File: src/rtl/fifo_uart_tx.sv
// fifo_uart_tx
//
// Drains a synchronous FIFO one word at a time and sends each word on a
// serial line as an asynchronous UART frame: one start bit (0), SIZE data
// bits LSB first, an optional even-parity bit, then STOP_BITS stop bits (1).
//
// Parameters
//   SIZE       data word width (matches the FIFO word width)
//   DIV        tsCLOCK cycles per serial bit, >= 2
//   STOP_BITS  stop bits per frame, 1 or 2
//
// Ports
//   tsCLOCK    in   rising-edge clock
//   tsRESET_N  in   asynchronous reset, active low
//   CLEAR_N    in   synchronous clear, active low, same effect as reset
//   ENABLE     in   allows new frames to be started
//   F_EMPTY_N  in   FIFO not-empty flag, only looked at in IDLE
//   FIFO_DATA  in   FIFO read data, valid the cycle after READ
//   READ       out  one-cycle FIFO pop request
//   TX         out  serial line, idles high
//   BUSY       out  high from the pop until the last stop bit has been sent
//
// Configuration
//   FIFO_UART_TX_PARITY_EN  when defined, an even-parity bit (XOR of the data
//                           bits) is sent between the data and stop bits.

module fifo_uart_tx #(
    parameter int SIZE      = 8,
    parameter int DIV       = 16,
    parameter int STOP_BITS = 1
) (
    input  logic            tsCLOCK,
    input  logic            tsRESET_N,
    input  logic            CLEAR_N,
    input  logic            ENABLE,
    input  logic            F_EMPTY_N,
    input  logic [SIZE-1:0] FIFO_DATA,
    output logic            READ,
    output logic            TX,
    output logic            BUSY
);

    localparam int BAUD_W = $clog2(DIV);
    localparam int CNT_W  = $clog2(SIZE + 2);

    localparam logic [BAUD_W-1:0] BAUD_LAST = BAUD_W'(DIV - 1);
    localparam logic [CNT_W-1:0]  DATA_LAST = CNT_W'(SIZE - 1);
    localparam logic [CNT_W-1:0]  STOP_LAST = CNT_W'(STOP_BITS - 1);

`ifdef FIFO_UART_TX_PARITY_EN
    typedef enum logic [2:0] {IDLE, POP, WAIT, START, DATA, PAR, STOP} state_t;
`else
    typedef enum logic [2:0] {IDLE, POP, WAIT, START, DATA, STOP} state_t;
`endif

    state_t            state_q, state_d;
    logic [BAUD_W-1:0] baud_q, baud_d;
    logic [CNT_W-1:0]  bit_q, bit_d;
    logic [SIZE-1:0]   shift_q, shift_d;
    logic              bit_end;
`ifdef FIFO_UART_TX_PARITY_EN
    logic              par_q, par_d;
`endif

    always_ff @(posedge tsCLOCK or negedge tsRESET_N) begin
        if (!tsRESET_N) begin
            state_q <= IDLE;
            baud_q  <= '0;
            bit_q   <= '0;
            shift_q <= '0;
`ifdef FIFO_UART_TX_PARITY_EN
            par_q   <= 1'b0;
`endif
        end else begin
            state_q <= state_d;
            baud_q  <= baud_d;
            bit_q   <= bit_d;
            shift_q <= shift_d;
`ifdef FIFO_UART_TX_PARITY_EN
            par_q   <= par_d;
`endif
        end
    end

    // bit_q counts data bits in DATA and stop bits in STOP; it is always
    // zero on entry to either state.
    always_comb begin
        state_d = state_q;
        baud_d  = baud_q;
        bit_d   = bit_q;
        shift_d = shift_q;
`ifdef FIFO_UART_TX_PARITY_EN
        par_d   = par_q;
`endif
        bit_end = (baud_q == BAUD_LAST);

        if (state_q != IDLE && state_q != POP && state_q != WAIT) begin
            baud_d = bit_end ? '0 : baud_q + 1'b1;
        end

        case (state_q)
            IDLE: begin
                if (ENABLE && F_EMPTY_N) begin
                    state_d = POP;
                end
            end
            POP: begin
                state_d = WAIT;
            end
            WAIT: begin
                shift_d = FIFO_DATA;
`ifdef FIFO_UART_TX_PARITY_EN
                par_d   = ^FIFO_DATA;
`endif
                bit_d   = '0;
                state_d = START;
            end
            START: begin
                if (bit_end) begin
                    state_d = DATA;
                end
            end
            DATA: begin
                if (bit_end) begin
                    shift_d = shift_q >> 1;
                    if (bit_q == DATA_LAST) begin
                        bit_d = '0;
`ifdef FIFO_UART_TX_PARITY_EN
                        state_d = PAR;
`else
                        state_d = STOP;
`endif
                    end else begin
                        bit_d = bit_q + 1'b1;
                    end
                end
            end
`ifdef FIFO_UART_TX_PARITY_EN
            PAR: begin
                if (bit_end) begin
                    state_d = STOP;
                end
            end
`endif
            STOP: begin
                if (bit_end) begin
                    if (bit_q == STOP_LAST) begin
                        bit_d   = '0;
                        state_d = IDLE;
                    end else begin
                        bit_d = bit_q + 1'b1;
                    end
                end
            end
            default: begin
                state_d = IDLE;
            end
        endcase

        // The baud counter restarts with every new state so each phase
        // starts on a fresh bit period.
        if (state_d != state_q) begin
            baud_d = '0;
        end

        // Clear abandons everything, including a frame mid-flight.
        if (!CLEAR_N) begin
            state_d = IDLE;
            baud_d  = '0;
            bit_d   = '0;
            shift_d = '0;
`ifdef FIFO_UART_TX_PARITY_EN
            par_d   = 1'b0;
`endif
        end
    end

    // Outputs are decoded from registered state only, so they are glitch
    // free relative to the inputs.
    always_comb begin
        READ = (state_q == POP);
        BUSY = (state_q != IDLE);
        case (state_q)
            START:   TX = 1'b0;
            DATA:    TX = shift_q[0];
`ifdef FIFO_UART_TX_PARITY_EN
            PAR:     TX = par_q;
`endif
            default: TX = 1'b1;
        endcase
    end

endmodule

File: config.mk
export PLATFORM = ihp-sg13g2
export DESIGN_NAME = fifo_uart_tx
export DESIGN_NICKNAME = d
export VERILOG_FILES = /design/src/rtl/fifo_uart_tx.sv
export SDC_FILE = /design/constraint.sdc
export NUM_CORES = 1
export LEC_CHECK = 0
export BUFFER_PORTS_ARGS = -buffer_cell sg13g2_buf_2
export CELL_PAD_IN_SITES_DETAIL_PLACEMENT = 1
export CELL_PAD_IN_SITES_GLOBAL_PLACEMENT = 1
export CORE_MARGIN = 22
export CORE_UTILIZATION = 50
export CTS_CLUSTER_SIZE = 6
export DETAILED_ROUTE_END_ITERATION = 10
export GPL_TIMING_DRIVEN = 0
export HOLD_SLACK_MARGIN = 0.03
export PLACE_DENSITY_LB_ADDON = 0.1
export SLEW_MARGIN = 30
export SYNTH_ARGS = -nofsm -noshare
export SYNTH_HDL_FRONTEND = slang
export SYNTH_SLANG_ARGS = --single-unit
File: constraint.sdc
create_clock -name tsCLOCK -period 3.3 [get_ports tsCLOCK]
set_clock_uncertainty 0.2 [all_clocks]
set_input_delay 0.495 -clock tsCLOCK [delete_from_list [all_inputs] [get_ports tsCLOCK]]
set_output_delay 0.495 -clock tsCLOCK [all_outputs]
set_load 0.02 [all_outputs]
Yosys cells after proc, flatten, opt, wreduce, memory -nomap -nowiden
Cells that the tools add are included.

word-level totals
  memories kept = 0
  output and inout port bits = 3
  register bits after elaboration = 19
  word-level logic and storage cells = 51
  bits of input ports = 13
  bits in writable memories = 0
  bits in read-only memories = 0
  bits in latches = 0

cells by class
  divide/modulo/power cells = 0
  order comparisons = 0
  reductions and logical operators = 8
  add/subtract/negate cells = 2
  shift-type cells = 0
  bitwise operators = 0
  equality and inequality tests = 15
  mux-type cells = 22
  multiply operators = 0

operators with widths
  kind                                                  count
  two-way mux 4 bit                                     9
  two-way mux 3 bit                                     7
  one-hot mux 3 bit (6 select lines)                    1
  two-way mux 8 bit                                     2
  one-hot mux 8 bit (2 select lines)                    1
  one-hot mux 4 bit (3 select lines)                    1
  != test 3 x 1 -> 1 bit (second input constant)        3
  adder 4 x 1 -> 4 bit (second input constant)          2
  equality test 3 x 2 -> 1 bit (second input constant)  2
  equality test 3 bit (second input constant)           2
  != test 3 bit (second input constant)                 2
  equality test 4 x 3 -> 1 bit (second input constant)  1
  equality test 4 bit (second input constant)           1
  logical NOT 4 bit                                     1
  != test 4 x 1 -> 1 bit (second input constant)        1
  equality test 3 x 1 -> 1 bit (second input constant)  1
  logical AND 1 bit                                     3
  logical NOT 3 bit                                     1
  != test 3 x 2 -> 1 bit (second input constant)        1
  != test 3 bit                                         1
  AND reduction 3 bit                                   1
  nonzero test 3 bit                                    1
  one-hot mux 1 bit (2 select lines)                    1
  AND reduction 2 bit                                   1

Logic depth before layout (Yosys ltp)
Gate-level depths: netlist of run 1.

  depth in word-level cells = 7
  gate-level depth with buffers = 8
  gate-level depth less buffers = 5

Worst setup path before layout of run 1
No wires, ideal clock.

  path kind = reg-to-output
  start = register state_q[1]
  end = output TX
  cell stages (with the launch flop) = 6
  arrival = 0.707 ns
  setup slack = 1.898 ns
  buffers on the path = 1
  data required time = 2.605 ns
  cell sequence = dfrbpq_1 > buf_16 > nor2_1 > nand2_2 > nor2_1 > a21oi_1

between the ends
  cells in the longest elaborated chain, start to end = 2

RTL lines
  what                                                                 RTL line  text
  start, declared                                                      56        state_t state_q, state_d;
  start signal, assigned                                               75        state_q <= state_d;
  equality test 3 bit or equality test 3 x 2 -> 1 bit (tied branches)  183       case (state_q)
  one-hot mux 1 bit (2 select lines) (*)                               183
  end, declared                                                        39        output logic TX,

Mark *: on every way between the ends. The rest lies on a longest branch, timed or not.

Worst setup path after layout of run 1
Same ends and word-level chain as after synthesis.

==> results.py, run 1 <==
metrics = {
    "place": {
        "place_congestion": 0.481,
        "post-dp-hpwl_mm": 3.22,
        "port_buffers": 15,
    },
    "worst_setup_path": {
        "startpoint_type": "register",
        "critPathTopFamily": "buffers and inverters",
        "cp_slowest_stage_delay_ns": 0.22,
        "crit_type": "register to output port",
        "path_cells": "buf_16, buf_1, nor2_1, nand2_2, buf_1, nor2_1, a21oi_1, buf_2",
        "critPathCaptureType": "output port",
        "slowest_stage": "dfrbpq_1",
        "crit_start": "state_q[1]",
        "critPathBufInv": 4,
        "cp.required_ns": 2.60,
        "arrival_ns": 1.36,
        "critical_path_peak_fanout": 8,
        "timing.rr.start": "state_q[1]",
    },
    "logic_synthesis": {
        "ys_seq_area_share_pct": 42.6,
        "synth_area_um2": 2180,
        "ys_types": 31,
        "ys_seq_elements": 19,
        "netlist_instances": 135,
        "syn_nets": 148,
        "avgSynthCellArea_um2": 16.2,
        "yosysWarnings": 1,
    },
    "power": {
        "seqPwrFrac_pct": 68.0,
        "power_density_nw_per_um2": 198,
        "power_uw": 483,
        "p_clk_share_pct": 17.6,
        "p_leak_uw": 0.109,
        "switching_share_pct": 19.6,
        "ir_drop_uv": 1400,
        "p_int_uw": 388,
        "power.net_switching_uw": 94.6,
        "comb_power_share_pct": 14.3,
    },
    "sta": {
        "max_slew_margin_pct": 84.4,
        "setup_viol": 0,
        "period_share_pct": 62.3,
        "rsz0062_at_grt": "false",
        "finalMaxSlewViolations": 0,
        "setup_tns_ns": 0,
        "fmax_ghz": 0.486,
        "period_minus_slack_ns": 2.06,
        "drv_fanout": 0,
        "tightest_slew_ns": 0.392,
        "hold_viol": 0,
    },
    "global_route": {
        "overflow": 0,
        "grt_pass1_wl_mm": 6.74,
        "grt_use_total_pct": 5.05,
        "grt_start_max_net_pins": 9,
        "antenna_found_initial": 0,
        "first_global_vias": 1094,
    },
    "floorplanning": {
        "taps": 0,
        "core_area_um2": 4230,
        "num_rows": 17,
        "die_area_um2": 12100,
        "initial_core_util_pct": 51.7,
        "pin_count": 16,
        "dieHeight_um": 110,
        "die_x_um": 110,
    },
    "layout": {
        "syn_to_final_growth_pct": 11.6,
        "n_antenna_cell": 0,
        "nets": 179,
        "layout_common_cells": "o21ai_1 (20), buf_2 (20), dfrbpq_1 (19), nand2_1 (12), inv_1 (10)",
        "nFillCells": 298,
        "layout-drive-gt1-share_pct": 20.0,
    },
    "cts": {
        "cts.sinks": 19,
        "cts_buffers": 5,
        "insertion_delay_ns": 0.20,
        "postCtsSetupBuffers": 0,
        "cts_root_buffer": "buf_2",
        "cts_hold_buf": 0,
        "cts-resized-gates": 0,
        "htree_levels": 2,
        "clockBufferDepth": 2,
        "clk_pin_slew_ns": 0.06,
        "cts_tree": "built",
    },
    "worst_hold_path": {
        "hp-start": "shift_q[4]",
        "hold_path_class": "register to register",
    },
    "drt": {
        "via_count": 1046,
        "via_per_inst": 6.34,
        "totalWireLength_mm": 4.25,
        "first_pass_iters": 4,
        "post-route-drc-count": 0,
        "postRouteAntennaNets": 0,
        "drt_iter0_drc": 54,
        "wl_per_cell_um": 25.7,
    },
    "run_status": {
        "outcome": "completed",
    },
    "job": {
        "max-cap-violations": 0,
    },
}
## worst paths after layout
kind                       cells after the start  slack [ns]    endpoint
max                                            8        1.24          TX
min                                            2        0.11  shift_q[4]
min reg2reg                                    2        0.11  shift_q[4]
max reg2reg                                   10        1.54  shift_q[6]
max in group asynchronous                      3        2.17  shift_q[1]
min in group asynchronous                      2        0.41  shift_q[4]
## registers in the layout, indices dropped and copies added (netlist names)
register and flops:
baud_q 4, bit_q 4, shift_q 8, state_q 3
## worst min-delay path: cells and delay by family (launching register included)
| kind | cells | cell delay, ns |
|---|---|---|
| DFF | 1 | 0.19 |
| AOI/OAI and AO/OA | 1 | 0.06 |
| buffers and inverters | 1 | 0.03 |
## metal layers
| metal | up-vias | GRT usage (%) | wire length [µm] |
|---|---|---|---|
| Metal1 | 546 | - | - |
| Metal2 | 481 | 13.7 | 2410 |
| Metal3 | 19 | 7.35 | 1730 |
| Metal4 | 0 | 0 | 103 |
| Metal5 | - | 0 | 0 |
## cell type report
class                           count  area [µm²]  area share (%)
Sequential cell                    19         931            38.2
Multi-Input combinational cell    100        1040            42.6
Buffer                              6         158            6.48
Clock inverter                      1        5.44           0.224
Inverter                           10        56.2            2.31
Clock buffer                        5        45.4            1.86
Timing Repair Buffer               24         201            8.27
## per-stage QoR
step	worst slack [ns]	instance area, µm²	util (%)	std cells	hold WS (ns)
5_1_grt	1.10	2430	57.6	165	0.128
2_1_floorplan	1.90	2180	-	135	0.0758
4_1_cts	1.25	2430	57.6	165	0.115
6_report	1.24	2430	57.6	165	0.109
3_3_place_gp	1.78	2320	54.9	150	0.0869
3_5_place_dp	1.48	2380	56.4	159	0.0962
## cell families (layout without fill, tap and decap cells)
logic type | count (synthesis) | count (layout) | share of synthesized area, %
AOI/OAI and AO/OA | 34 | 34 | 15.5
DFF | 19 | 19 | 42.6
muxes | 8 | 8 | 6.65
and+or+nand+nor | 55 | 55 | 23.4
xor gates and xnor gates | 3 | 3 | 2.00
buffers and inverters | 16 | 46 | 9.81
## power groups by stage
stage          clock network, µW  logic [µW]  registers [µW]
6_report                    85.2        69.2             329
5_1_grt                     96.3        75.3             329
4_1_cts                     85.5        69.2             329
3_5_place_dp                   0        68.7             334
3_3_place_gp                   0        63.8             334
2_1_floorplan                  0        45.9             334
## Yosys cell counts
cell | n | share of area, %
nor2_1 | 7 | 2.3
nand3b_1 | 1 | 0.58
o21ai_1 | 20 | 8.3
buf_16 | 2 | 4.2
nand4_1 | 2 | 1.0
dfrbpq_1 | 19 | 43
nor4_2 | 1 | 1.0
buf_8 | 1 | 1.1
a21oi_1 | 6 | 2.5
a21oi_2 | 1 | 0.67
xnor2_1 | 1 | 0.67
nor2b_1 | 4 | 1.7
nand2b_1 | 4 | 1.7
nor3_1 | 3 | 1.2
nor4_1 | 2 | 1.0
mux2_1 | 8 | 6.7
a21o_1 | 2 | 1.2
nand3_1 | 8 | 3.3
inv_1 | 9 | 2.2
or2_1 | 3 | 1.2
a221oi_1 | 2 | 1.3
inv_2 | 1 | 0.33
a22oi_1 | 3 | 1.5
nand2_2 | 2 | 1.0
and3_1 | 2 | 1.2
and2_1 | 1 | 0.42
and4_1 | 1 | 0.67
xor2_1 | 2 | 1.3
nand2_1 | 12 | 4.0
nor2b_2 | 2 | 1.2
buf_4 | 3 | 2.0
Note: power is estimated with default switching activity, not from simulation.
==> run 2: changes to the inputs <==
--- a/config.mk
+++ b/config.mk
@@ -8,8 +8,9 @@
 export BUFFER_PORTS_ARGS = -buffer_cell sg13g2_buf_2
 export CELL_PAD_IN_SITES_DETAIL_PLACEMENT = 1
 export CELL_PAD_IN_SITES_GLOBAL_PLACEMENT = 1
+export CORE_ASPECT_RATIO = 0.75
 export CORE_MARGIN = 22
-export CORE_UTILIZATION = 50
+export CORE_UTILIZATION = 42
 export CTS_CLUSTER_SIZE = 6
 export DETAILED_ROUTE_END_ITERATION = 10
 export GPL_TIMING_DRIVEN = 0
==> constraint.sdc (replaced) <==
create_clock -name tsCLOCK -period 1.8 [get_ports tsCLOCK]
set_clock_uncertainty 0.2 [all_clocks]
set_input_delay 0.27 -clock tsCLOCK [delete_from_list [all_inputs] [get_ports tsCLOCK]]
set_output_delay 0.27 -clock tsCLOCK [all_outputs]
set_load 0.02 [all_outputs]
==> results.py, run 2 (synthesis gave the netlist of run 1 again) <==
metrics = {
    "layout": {
        "finalNonFillerCells": 166,
        "mostFrequentLayoutCell": "o21ai_1",
        "n_antenna_cell": 0,
        "syn_to_final_growth_pct": 13.5,
        "nFillCells": 354,
        "reg_top3": "shift_q (8), baud_q (4), bit_q (4)",
        "top_register": "shift_q",
        "largest_register_ffs": 8,
        "nets": 180,
        "layout-drive-gt1-share_pct": 21.7,
        "layout_common_cells": "o21ai_1 (20), dfrbpq_1 (19), buf_2 (17), nand2_1 (12), inv_1 (10)",
    },
    "sta": {
        "setup_viol": 0,
        "period_share_pct": 92.3,
        "period_minus_slack_ns": 1.66,
        "rsz0062_at_grt": "false",
        "max_slew_margin_pct": 84.7,
        "hold_viol": 0,
        "setup_tns_ns": 0,
        "drv_fanout": 0,
        "fmax_ghz": 0.602,
        "finalMaxSlewViolations": 0,
        "tightest_slew_ns": 0.383,
        "whs_ns": 0.0594,
    },
    "place": {
        "post-dp-hpwl_mm": 3.33,
        "port_buffers": 15,
        "place_congestion": 0.453,
        "dp_cells": 159,
    },
    "power": {
        "ir_drop_uv": 4300,
        "p_leak_uw": 0.157,
        "power_density_nw_per_um2": 378,
        "power_uw": 936,
    },
    "cts": {
        "htree_levels": 2,
        "cts_tree": "built",
        "cts.sinks": 19,
        "cts_root_buffer": "buf_4",
        "clockBufferDepth": 2,
        "clk_pin_slew_ns": 0.04,
        "cts_buffers": 5,
        "insertion_delay_ns": 0.19,
    },
    "drt": {
        "via_per_inst": 6.35,
        "wl_per_cell_um": 25.7,
        "via_count": 1054,
        "postRouteAntennaNets": 0,
        "first_pass_iters": 4,
        "drt_iter0_drc": 58,
        "totalWireLength_mm": 4.27,
        "post-route-drc-count": 0,
    },
    "worst_hold_path": {
        "hold_path_class": "primary input to register",
        "hp-start": "FIFO_DATA[7]",
    },
    "worst_setup_path": {
        "timing.rr.start": "state_q[2]",
        "critPathCaptureType": "output port",
        "crit_start": "state_q[0]",
        "arrival_ns": 1.19,
        "startpoint_type": "register",
        "cp.required_ns": 1.33,
        "critical_path_peak_fanout": 8,
        "crit_type": "register to output port",
    },
    "floorplanning": {
        "core_area_um2": 5020,
        "dieHeight_um": 106,
        "num_rows": 16,
        "die_area_um2": 13500,
        "die_x_um": 127,
        "taps": 0,
        "pin_count": 16,
        "initial_core_util_pct": 43.5,
    },
    "global_route": {
        "first_global_vias": 1199,
        "grt_pass1_wl_mm": 7.11,
        "grt_start_max_net_pins": 9,
        "grt_use_total_pct": 4.84,
        "overflow": 0,
        "antenna_found_initial": 0,
    },
    "job": {
        "max-cap-violations": 0,
    },
    "run_status": {
        "outcome": "completed",
    },
}
## run 2: cell type report
cell class,instances,area (µm²),share of cell area [%]
Clock inverter,1,5.44,0.220
Timing Repair Buffer,25,212,8.57
Multi-Input combinational cell,100,1040,42.1
Clock buffer,5,72.6,2.93
Inverter,10,56.2,2.27
Sequential cell,19,931,37.6
Buffer,6,158,6.37
## run 2: final timing paths
kind	endpoint	slack, ns	cells past startpoint
worst min register to register	shift_q[1]	0.10	2
worst max-delay path	TX	0.14	8
worst min-delay path	shift_q[7]	0.06	3
min in group asynchronous	shift_q[6]	0.21	2
max in group asynchronous	shift_q[0]	0.87	3
worst max register to register	shift_q[0]	0.19	10
## run 2: critical path: stages, from the launching register on
cell	delay, ns
dfrbpq_1	0.17
buf_4	0.07
buf_1	0.16
nor2_2	0.12
nand2_2	0.08
buf_2	0.14
nor2_1	0.08
a21oi_1	0.04
buf_2	0.11
## run 2: repair_timing
item                                    CTS  global route
endpoints found under the setup margin    1             3
setup buffers                             0             1
hold buffers                              0             0
hold endpoints to repair                  0             0
gates cloned                              0             0
gates resized for setup                   1             2
## run 2: power breakdown
group | switching (µW) | internal [µW] | total [µW]
clock network | 98.1 | 104 | 202
registers | 8.35 | 598 | 607
logic | 66.7 | 60.9 | 128
## run 2: routing by layer
layer / track usage (%) / wire (µm)
Metal2: 11.8 / 2210
Metal3: 7.89 / 1970
Metal4: 0.216 / 91
Metal5: 0 / 0
## run 2: stage by stage
step	area (µm²)	util, %	worst slack [ns]
final	2480	49.3	0.139
after global routing	2480	49.3	0.00442
after CTS	2460	49.1	0.0350
after detailed placement	2380	47.5	0.0600
after global placement	2320	46.2	0.464
after floorplan	2180	-	0.586
==> run 3: changes to the inputs <==
--- a/config.mk
+++ b/config.mk
@@ -8,14 +8,14 @@
 export BUFFER_PORTS_ARGS = -buffer_cell sg13g2_buf_2
 export CELL_PAD_IN_SITES_DETAIL_PLACEMENT = 1
 export CELL_PAD_IN_SITES_GLOBAL_PLACEMENT = 1
-export CORE_ASPECT_RATIO = 0.75
 export CORE_MARGIN = 22
-export CORE_UTILIZATION = 42
+export CORE_UTILIZATION = 46
 export CTS_CLUSTER_SIZE = 6
 export DETAILED_ROUTE_END_ITERATION = 10
 export GPL_TIMING_DRIVEN = 0
 export HOLD_SLACK_MARGIN = 0.03
 export PLACE_DENSITY_LB_ADDON = 0.1
+export RECOVER_POWER = 100
 export SLEW_MARGIN = 30
 export SYNTH_ARGS = -nofsm -noshare
 export SYNTH_HDL_FRONTEND = slang
==> constraint.sdc (replaced) <==
create_clock -name tsCLOCK -period 1.56 [get_ports tsCLOCK]
set_clock_uncertainty 0.2 [all_clocks]
set_input_delay 0.234 -clock tsCLOCK [delete_from_list [all_inputs] [get_ports tsCLOCK]]
set_output_delay 0.234 -clock tsCLOCK [all_outputs]
set_load 0.02 [all_outputs]
==> results.py, run 3 (synthesis gave the netlist of run 1 again) <==
metrics = {
    "worst_setup_path": {
        "critPathTopFamily": "simple AND/OR/NAND/NOR gates",
        "path_depth": 8,
        "rr_worst_depth": 8,
        "crit_type": "register to register",
        "timing.rr.start": "baud_q[3]",
        "cp_slowest_stage_delay_ns": 0.25,
        "rr_endpoint": "shift_q[0]",
        "arrival_ns": 1.32,
        "critical_path_peak_fanout": 8,
        "slowest_stage": "dfrbpq_1",
        "path_cells": "and4_2, a21oi_2, o21ai_1, buf_4, buf_16, buf_2, nand3_1, o21ai_1",
        "rrSetupSlack_ns": 0.1,
        "critPathCaptureType": "register",
        "crit_top_cell": "o21ai_1",
        "cp.required_ns": 1.42,
        "critPathBufInv": 3,
        "startpoint_type": "register",
    },
    "layout": {
        "nets": 192,
        "layout_common_cells": "buf_2 (24), o21ai_1 (20), dfrbpq_1 (17), buf_1 (14), nand2_1 (12)",
        "syn_to_final_growth_pct": 18.9,
        "n_antenna_cell": 0,
        "mostFrequentLayoutCell": "buf_2",
        "layout-drive-gt1-share_pct": 25.8,
        "top_register": "shift_q",
        "nFillCells": 320,
        "largest_register_ffs": 8,
        "reg_top3": "shift_q (8), baud_q (4), bit_q (4)",
    },
    "cts": {
        "insertion_delay_ns": 0.20,
        "clk_pin_slew_ns": 0.06,
        "htree_levels": 2,
        "cts.sinks": 19,
        "clockBufferDepth": 2,
        "cts_buffers": 5,
        "cts_root_buffer": "buf_2",
        "cts_tree": "built",
    },
    "worst_hold_path": {
        "hold_path_class": "primary input to register",
        "hp-start": "CLEAR_N",
        "whs_endpoint": "shift_q[0]",
        "hold_depth": 4,
    },
    "sta": {
        "whs_ns": 0.0984,
        "rsz0062_at_grt": "false",
        "period_share_pct": 93.7,
        "max_slew_margin_pct": 89.3,
        "setup_tns_ns": 0,
        "finalMaxSlewViolations": 0,
        "hold_viol": 0,
        "fmax_ghz": 0.684,
        "tightest_slew_ns": 0.268,
        "drv_fanout": 0,
        "setup_viol": 0,
        "period_minus_slack_ns": 1.46,
    },
    "power": {
        "p_clk_share_pct": 16.8,
        "p_int_uw": 836,
        "power.net_switching_uw": 198,
        "seqPwrFrac_pct": 67.4,
        "power_density_nw_per_um2": 399,
        "p_leak_uw": 0.129,
        "ir_drop_uv": 2530,
        "switching_share_pct": 19.1,
        "comb_power_share_pct": 15.8,
    },
    "global_route": {
        "grt_pass1_wl_mm": 6.90,
        "first_global_vias": 1097,
        "overflow": 0,
        "grt_use_total_pct": 5.07,
        "antenna_found_initial": 0,
        "grt_start_max_net_pins": 9,
    },
    "drt": {
        "first_pass_iters": 4,
        "wl_metal2_mm": 2.45,
        "drt_iter0_drc": 50,
        "route.metal3.wl_mm": 1.88,
        "via_per_inst": 6.06,
        "totalWireLength_mm": 4.41,
        "post-route-drc-count": 0,
        "wl_per_cell_um": 24.8,
        "via_count": 1079,
        "postRouteAntennaNets": 0,
        "wl_metal4_um": 75,
    },
    "place": {
        "place_congestion": 0.498,
        "post-dp-hpwl_mm": 3.21,
        "port_buffers": 15,
    },
    "floorplanning": {
        "die_x_um": 113,
        "core_area_um2": 4670,
        "initial_core_util_pct": 46.7,
        "taps": 0,
        "dieHeight_um": 113,
        "die_area_um2": 12700,
        "pin_count": 16,
        "num_rows": 18,
    },
    "run_status": {
        "outcome": "completed",
    },
    "job": {
        "max-cap-violations": 0,
    },
}
## run 3: worst max path at each step
stage	start	endpoint	slack (ns)
global placement	baud_q[0]	baud_q[3]	0.21
global route	baud_q[3]	shift_q[0]	0.005
CTS	state_q[1]	TX	-0.04
detailed placement	state_q[1]	shift_q[0]	-0.14
finish	baud_q[3]	shift_q[0]	0.1
floorplan	baud_q[3]	shift_q[0]	0.35
## run 3: cell type report
cell class	count	area (µm²)	area share, %
inverter	10	56.2	2.17
buffer	6	158	6.08
clock inverter	1	5.44	0.210
timing repair buffer	37	343	13.2
sequential	19	934	36.0
multi-input combinational	100	1050	40.6
clock buffer	5	45.4	1.75
## run 3: metal layers
layer,vias to the layer above,GRT usage [%],part of all wire (%)
Metal2,490,13.4,56
Metal4,2,0.155,1.7
Metal5,-,0,0.18
Metal3,14,7.53,43
Metal1,573,-,-
## run 3: repair_timing
action | in CTS | in global routing
hold endpoints to repair | 1 | 0
gates resized for setup | 6 | 10
setup buffers | 2 | 10
pin swaps | 0 | 3
hold buffers | 1 | 0
setup endpoints to repair | 10 | 9
cloned | 0 | 0
## run 3: stage by stage
stage                     instance area, µm²  setup slack, ns  utilization, %  power, µW  cells
after global routing                    2590          0.00543            55.6       1080    178
final                                   2590           0.0976            55.6       1030    178
after CTS                               2480          -0.0394            53.2       1030    168
after global placement                  2320            0.207            49.7        841    150
after floorplan                         2180            0.346               -        803    135
after detailed placement                2380           -0.143            51.0        852    159
## run 3: worst min-delay path, stage by stage
cell and delay [ns]:
buf_2 0.07, buf_8 0.07, nand3_1 0.03, o21ai_1 0.04
## run 3: power by group through the flow
stage / registers (µW) / clock network, µW / logic [µW]
finish: 698 / 174 / 163
global route: 699 / 198 / 179
CTS: 697 / 180 / 151
detailed placement: 708 / 0 / 144
global placement: 707 / 0 / 135
floorplan: 706 / 0 / 97.1
